[src/rtl/dmix_pkg.sv]
// Shared defaults for the audio-mix blocks: channel count, ring depth and sample width.
package dmix_pkg;

    localparam int DMIX_NUM_CH      = 2;
    localparam int DMIX_NUM_CH_LOG2 = 1;
    localparam int DMIX_LEN         = 64;
    localparam int DMIX_LEN_LOG2    = 6;
    localparam int DMIX_DATA_W      = 24;

endpackage

[src/rtl/ringbuf_ctl.sv]
// Pointer, fill-count and sticky-status logic for one ring-buffer channel.
// Status flags exist only when MC_RINGBUF_STATUS_EN is defined; otherwise they are tied low.
module ringbuf_ctl
    import dmix_pkg::*;
#(
    parameter int LEN      = DMIX_LEN,
    parameter int LEN_LOG2 = DMIX_LEN_LOG2
) (
    input  logic                clk,
    input  logic                rst_n,
    input  logic                we,
    input  logic                pop,
    input  logic                clr,
    input  logic                rd_miss,
    output logic                wr_en,
    output logic [LEN_LOG2-1:0] wr_ptr,
    output logic [LEN_LOG2-1:0] rd_ptr,
    output logic [LEN_LOG2:0]   count,
    output logic                ovf,
    output logic                unf
);

    localparam logic [LEN_LOG2:0] FULL = (LEN_LOG2 + 1)'(LEN);

    logic pop_en;

    // A pop in the same cycle frees a slot, so a full buffer still accepts that write.
    assign pop_en = pop && (count != '0);
    assign wr_en  = we && ((count != FULL) || pop_en);

    always_ff @(posedge clk or negedge rst_n) begin
        if (!rst_n) begin
            wr_ptr <= '0;
            rd_ptr <= '0;
            count  <= '0;
        end else begin
            if (wr_en)
                wr_ptr <= wr_ptr + 1'b1;
            if (pop_en)
                rd_ptr <= rd_ptr + 1'b1;
            if (wr_en && !pop_en)
                count <= count + 1'b1;
            else if (pop_en && !wr_en)
                count <= count - 1'b1;
        end
    end

`ifdef MC_RINGBUF_STATUS_EN
    logic ovf_set;
    logic unf_set;

    assign ovf_set = we && !wr_en;
    assign unf_set = (pop && !pop_en) || rd_miss;

    // A set event in the same cycle as a clear wins.
    always_ff @(posedge clk or negedge rst_n) begin
        if (!rst_n) begin
            ovf <= 1'b0;
            unf <= 1'b0;
        end else begin
            ovf <= ovf_set | (ovf & ~clr);
            unf <= unf_set | (unf & ~clr);
        end
    end
`else
    logic unused_status;

    assign unused_status = clr ^ rd_miss;
    assign ovf           = 1'b0;
    assign unf           = 1'b0;
`endif

endmodule

[src/rtl/mc_ringbuf.sv]
// Multi-channel ring buffer: per-channel storage with a registered random-offset read port.
// Define MC_RINGBUF_STATUS_EN to enable level_o, ovf_o, unf_o and clr_i.
module mc_ringbuf
    import dmix_pkg::*;
#(
    parameter int NUM_CH      = DMIX_NUM_CH,
    parameter int NUM_CH_LOG2 = DMIX_NUM_CH_LOG2,
    parameter int LEN         = DMIX_LEN,
    parameter int LEN_LOG2    = DMIX_LEN_LOG2,
    parameter int DATA_W      = DMIX_DATA_W
) (
    input  logic                           clk,
    input  logic                           rst_n,
    input  logic [NUM_CH*DATA_W-1:0]       data_i,
    input  logic [NUM_CH-1:0]              we_i,
    input  logic [NUM_CH-1:0]              pop_i,
    input  logic [NUM_CH_LOG2-1:0]         rd_ch_i,
    input  logic [LEN_LOG2-1:0]            offset_i,
    output logic [DATA_W-1:0]              data_o,
    input  logic [NUM_CH-1:0]              clr_i,
    output logic [NUM_CH*(LEN_LOG2+1)-1:0] level_o,
    output logic [NUM_CH-1:0]              ovf_o,
    output logic [NUM_CH-1:0]              unf_o
);

    localparam int CNT_W = LEN_LOG2 + 1;

    logic [LEN_LOG2-1:0] wr_ptr  [NUM_CH];
    logic [LEN_LOG2-1:0] rd_ptr  [NUM_CH];
    logic [CNT_W-1:0]    count   [NUM_CH];
    logic [DATA_W-1:0]   rd_word [NUM_CH];
    logic [NUM_CH-1:0]   wr_en;
    logic [NUM_CH-1:0]   rd_miss;
    logic                rd_ch_valid;

    assign rd_ch_valid = 32'(rd_ch_i) < NUM_CH;

    for (genvar c = 0; c < NUM_CH; c++) begin : g_ch
        logic [DATA_W-1:0]   mem [LEN];
        logic [LEN_LOG2-1:0] rd_addr;

        // Reading at or past the fill count is a miss; it returns zero and flags underrun.
        assign rd_miss[c] = (32'(rd_ch_i) == c) && ({1'b0, offset_i} >= count[c]);

        ringbuf_ctl #(
            .LEN      (LEN),
            .LEN_LOG2 (LEN_LOG2)
        ) u_ctl (
            .clk     (clk),
            .rst_n   (rst_n),
            .we      (we_i[c]),
            .pop     (pop_i[c]),
            .clr     (clr_i[c]),
            .rd_miss (rd_miss[c]),
            .wr_en   (wr_en[c]),
            .wr_ptr  (wr_ptr[c]),
            .rd_ptr  (rd_ptr[c]),
            .count   (count[c]),
            .ovf     (ovf_o[c]),
            .unf     (unf_o[c])
        );

        always_ff @(posedge clk) begin
            if (wr_en[c])
                mem[wr_ptr[c]] <= data_i[c*DATA_W +: DATA_W];
        end

        assign rd_addr    = rd_ptr[c] + offset_i;
        assign rd_word[c] = mem[rd_addr];

`ifdef MC_RINGBUF_STATUS_EN
        assign level_o[c*CNT_W +: CNT_W] = count[c];
`endif
    end

`ifndef MC_RINGBUF_STATUS_EN
    assign level_o = '0;
`endif

    // Storage is never reset, so a miss must force zero rather than expose stale words.
    always_ff @(posedge clk or negedge rst_n) begin
        if (!rst_n)
            data_o <= '0;
        else if (rd_ch_valid && (rd_miss == '0))
            data_o <= rd_word[rd_ch_i];
        else
            data_o <= '0;
    end

endmodule

[config.mk]
export PLATFORM = asap7
export DESIGN_NAME = mc_ringbuf
export DESIGN_NICKNAME = d
export VERILOG_FILES = /design/src/rtl/dmix_pkg.sv /design/src/rtl/ringbuf_ctl.sv /design/src/rtl/mc_ringbuf.sv
export SDC_FILE = /design/constraint.sdc
export NUM_CORES = 2
export LEC_CHECK = 0
export BUFFER_PORTS_ARGS = -buffer_cell BUFx3_ASAP7_75t_R
export CAP_MARGIN = 25
export CORE_ASPECT_RATIO = 0.75
export CORE_MARGIN = 1.5
export CORE_UTILIZATION = 57
export CORNER = WC
export CTS_CLUSTER_SIZE = 16
export DETAILED_ROUTE_END_ITERATION = 10
export PLACE_DENSITY = 0.86
export SETUP_SLACK_MARGIN = 5.0
export SYNTH_ARGS = -nofsm -noshare
export SYNTH_HDL_FRONTEND = slang
export SYNTH_SLANG_ARGS = --single-unit
[constraint.sdc]
# times in ps, capacitances in fF
create_clock -name clk -period 810 [get_ports clk]
set_clock_uncertainty 15 [all_clocks]
set_input_delay 121.5 -clock clk [delete_from_list [all_inputs] [get_ports clk]]
set_output_delay 121.5 -clock clk [all_outputs]
set_load 2 [all_outputs]
==> flow_summary.ini <==
[status]
status = complete, but fails checks
violations = setup timing

[final_layout]
nets = 15700
syn2layout_area_growth_pct = 4.19
fin_cells = 16300
final_layout_size_suffix_gt1_frac = 0.128
diodes = 0
fin_util = 0.597

[floorplan]
io_pins = 105
num_rows = 193
die_area_um2 = 4030
core-area_um2 = 3640
initial_core_util = 0.573
die_h_um = 55.3
die-width_um = 72.8

[place]
place_ws_ps = -97.3
gp_congestion = 0.622
dp_hpwl_um = 31900
dp_cells = 15900
numPortBuffers = 84

[timing]
fmax_mhz = 1170
hold_viol = 0
worst_slew_pin_slew_ps = 280
slew_headroom = 0.124
drv_slew = 0
fin_tns_setup_ps = -834
setup_violations = 24
period_share = 1.06
rsz0062_at_grt = true
finalWorstSetupSlack_ps = -47.2
hold_ws_ps = 28.9
post-route-min-period_ps = 857

[critical_path]
critPathKind = reg2reg
r2r_start = g_ch[0].u_ctl.rd_ptr[0]$_DFFE_PN0P_
regToRegSetupSlack_ps = -47
ff2ff_path_depth = 15
cp.arrival_ps = 998
cp.required_ps = 951
cp-start-kind = flip-flop
endpoint_kind = flip-flop
r2r-end = data_o[7]$_DFF_PN0_
cp_max_fo = 24

[clocking]
cts.reportedPaths.clkPinSlew_ps = 20
cts_tree = done
h-tree-depth = 4
cts_buffer_depth = 4
insertion_delay_ps = 182
cts_buffers = 217
cts.sinks = 3134
root_buffer = BUFx16f

[yosys]
synth.distinct_cells = 38
synth_area_leaders = DFFHQNx1 43%, AND3x1 12%, NOR2x1 11%
synth.ff_latch_count = 3134
avgSynthCellArea_um2 = 0.128
syn_area_um2 = 2080
syn_inst = 16300
yosysTopAreaCellShare = 0.430
yosys_warnings = 1
seq_area_frac_synth = 0.441
yosys.area.top_type = DFFHQNx1

[min_path]
min-delay-start = data_i[39]
hold_path_class = in2reg
hold_end = g_ch[1].mem[25][15]$_DFFE_PP_
hold_depth = 2

[power]
switching_share = 0.358
clkPwrFrac = 0.149
p_leak_nw = 24800
p_int_mw = 14.5
pwr-share-seq = 0.368
p_sw_mw = 8.12
powerDensity_nw_per_um2 = 10400
vdd_drop_max_uv = 5080
comb_power_share = 0.482

[detailed_routing]
post_drt_wl_per_cell_um = 3.12
route.detailed.drc = 0
drt_pass1_iterations = 5
via_count = 149000
antenna_left = 0
drtIter0Drc = 4269
viasPerCell = 9.15
wl_um = 50800

[global_route]
grt_pass1_vias = 128000
grt_pass1_wl_um = 73900
grt_use_m3 = 0.270
gr-total-overflow = 0
grtUsageTotal = 0.143
busiest_layer = M2
m2_usage = 0.349
grt_max_degree = 69
gr-usage-m4 = 0.0586

[job]
cap_violations = 0
[cell type report]
cell class                      count  area (um^2)
Fill cell                       16200         1470
Tap cell                          581         16.9
Inverter                          216         9.93
Multi-Input combinational cell  11100         1020
Timing Repair Buffer              916          102
Clock buffer                      239         95.3
Clock inverter                      9         2.89
Sequential cell                  3134          919
Tie cell                           80         3.50
Timing Repair inverter              2        0.467
[flip-flops by register name, indices dropped and copies added (netlist names)]
name and count:
data_o 24, g_ch.u_ctl.wr_ptr 12, g_ch.u_ctl.count 14, g_ch.u_ctl.rd_ptr 12, g_ch.mem 3072
[cell usage in the layout, fill, tap and decap left out, types with 38 or more instances in the layout]
cell type / n
OR5x1: 385
AOI211x1: 96
BUFx12f: 42
NOR2x1: 2600
AOI22x1: 49
BUFx24: 202
OA21x2: 588
AND2x2: 38
AND4x1: 40
AND3x1: 2904
BUFx3: 230
TIEHIx1: 62
OR4x1: 365
AO32x1: 97
AO21x1: 2572
OR3x1: 132
OA211x2: 98
NAND2x1: 948
DFFASRHQNx1: 62
INVx1: 211
DFFHQNx1: 3072
BUFx2: 287
BUFx6f: 253
BUFx5: 106
[per-stage QoR]
step | power, mW | cell area, um^2
4_1_cts | 22.2 | 2160
3_5_place_dp | 18.8 | 2060
2_1_floorplan | 16.9 | 2090
6_report | 22.6 | 2170
3_3_place_gp | 18.7 | 2060
5_1_grt | 23.2 | 2170
[how the worst max path moves through the flow]
stage | from | to
global placement | offset_i[0] | data_o[16]$_DFF_PN0_
detailed placement | offset_i[0] | data_o[11]$_DFF_PN0_
finish | g_ch[0].u_ctl.rd_ptr[0]$_DFFE_PN0P_ | data_o[7]$_DFF_PN0_
CTS | g_ch[0].u_ctl.rd_ptr[0]$_DFFE_PN0P_ | data_o[10]$_DFF_PN0_
global route | g_ch[0].u_ctl.rd_ptr[0]$_DFFE_PN0P_ | data_o[11]$_DFF_PN0_
floorplan | offset_i[0] | data_o[15]$_DFF_PN0_
[repair_timing]
action | in CTS | in global routing
setup buffers | 7 | 18
pin swaps | 14 | 75
endpoints found under the setup margin | 24 | 24
hold endpoints to repair | 339 | 0
hold buffers | 26 | 0
resized for setup | 75 | 115
cloned | 6 | 18
[kinds of logic after synthesis]
group,share of synthesized area
AO/OA/AOI/OAI,0.162
XOR/XNOR,0.00355
adder cells (fa/ha/maj),0.000973
buffers and inverters,0.0693
flip-flops,0.441
other,0.0000420
AND/OR/NAND/NOR,0.322
[critical path, cell delays in order (launching register included)]
cell and delay (ps):
DFFASRHQNx1 94, INVx1 24, AND2x4 33, MAJx2 34, AO21x1 27, OAI21x1 28
FAx1 37, INVx1 30, FAx1 42, XNOR2x2 75, XNOR2x2 57, BUFx6f 53
AOI211x1 65, OR4x1 83, OR3x1 65, AO221x1 52
[layer usage]
metal | routed length, um | up-vias
M1 | - | 54500
M2 | 16500 | 80000
M3 | 22800 | 13100
M4 | 10200 | 994
M5 | 1270 | 37
M6 | 36 | 2
M7 | 13 | -
[power by group through the flow]
stage | Clock [mW] | Sequential, mW | Combinational, mW
6_report | 3.39 | 8.34 | 10.9
5_1_grt | 3.48 | 8.43 | 11.2
4_1_cts | 3.37 | 8.32 | 10.5
3_5_place_dp | 0 | 8.41 | 10.4
3_3_place_gp | 0 | 8.40 | 10.3
2_1_floorplan | 0 | 8.26 | 8.61
[synth_stat cells (all sizes together)]
cell type  count
AO22           3
FA             8
TIELO          1
OAI21          8
AOI211        96
XNOR2         26
OR5          385
AND2          39
MAJ            3
AO21        2572
AOI22         49
OA222          2
DFFASRHQN     62
OA21         588
OA22           2
OR4          365
NAND2        950
NOR2        2600
BUF         1832
NOR3           2
DFFHQN      3072
OA211         98
AND4          57
INV          216
AO32          97
AO221         25
AND3        2904
OR3          132
AND5           4
OR2           32
AOI21          4
TIEHI          1
XOR2          20
AO31           2
Power figures use the tool's default switching activity.
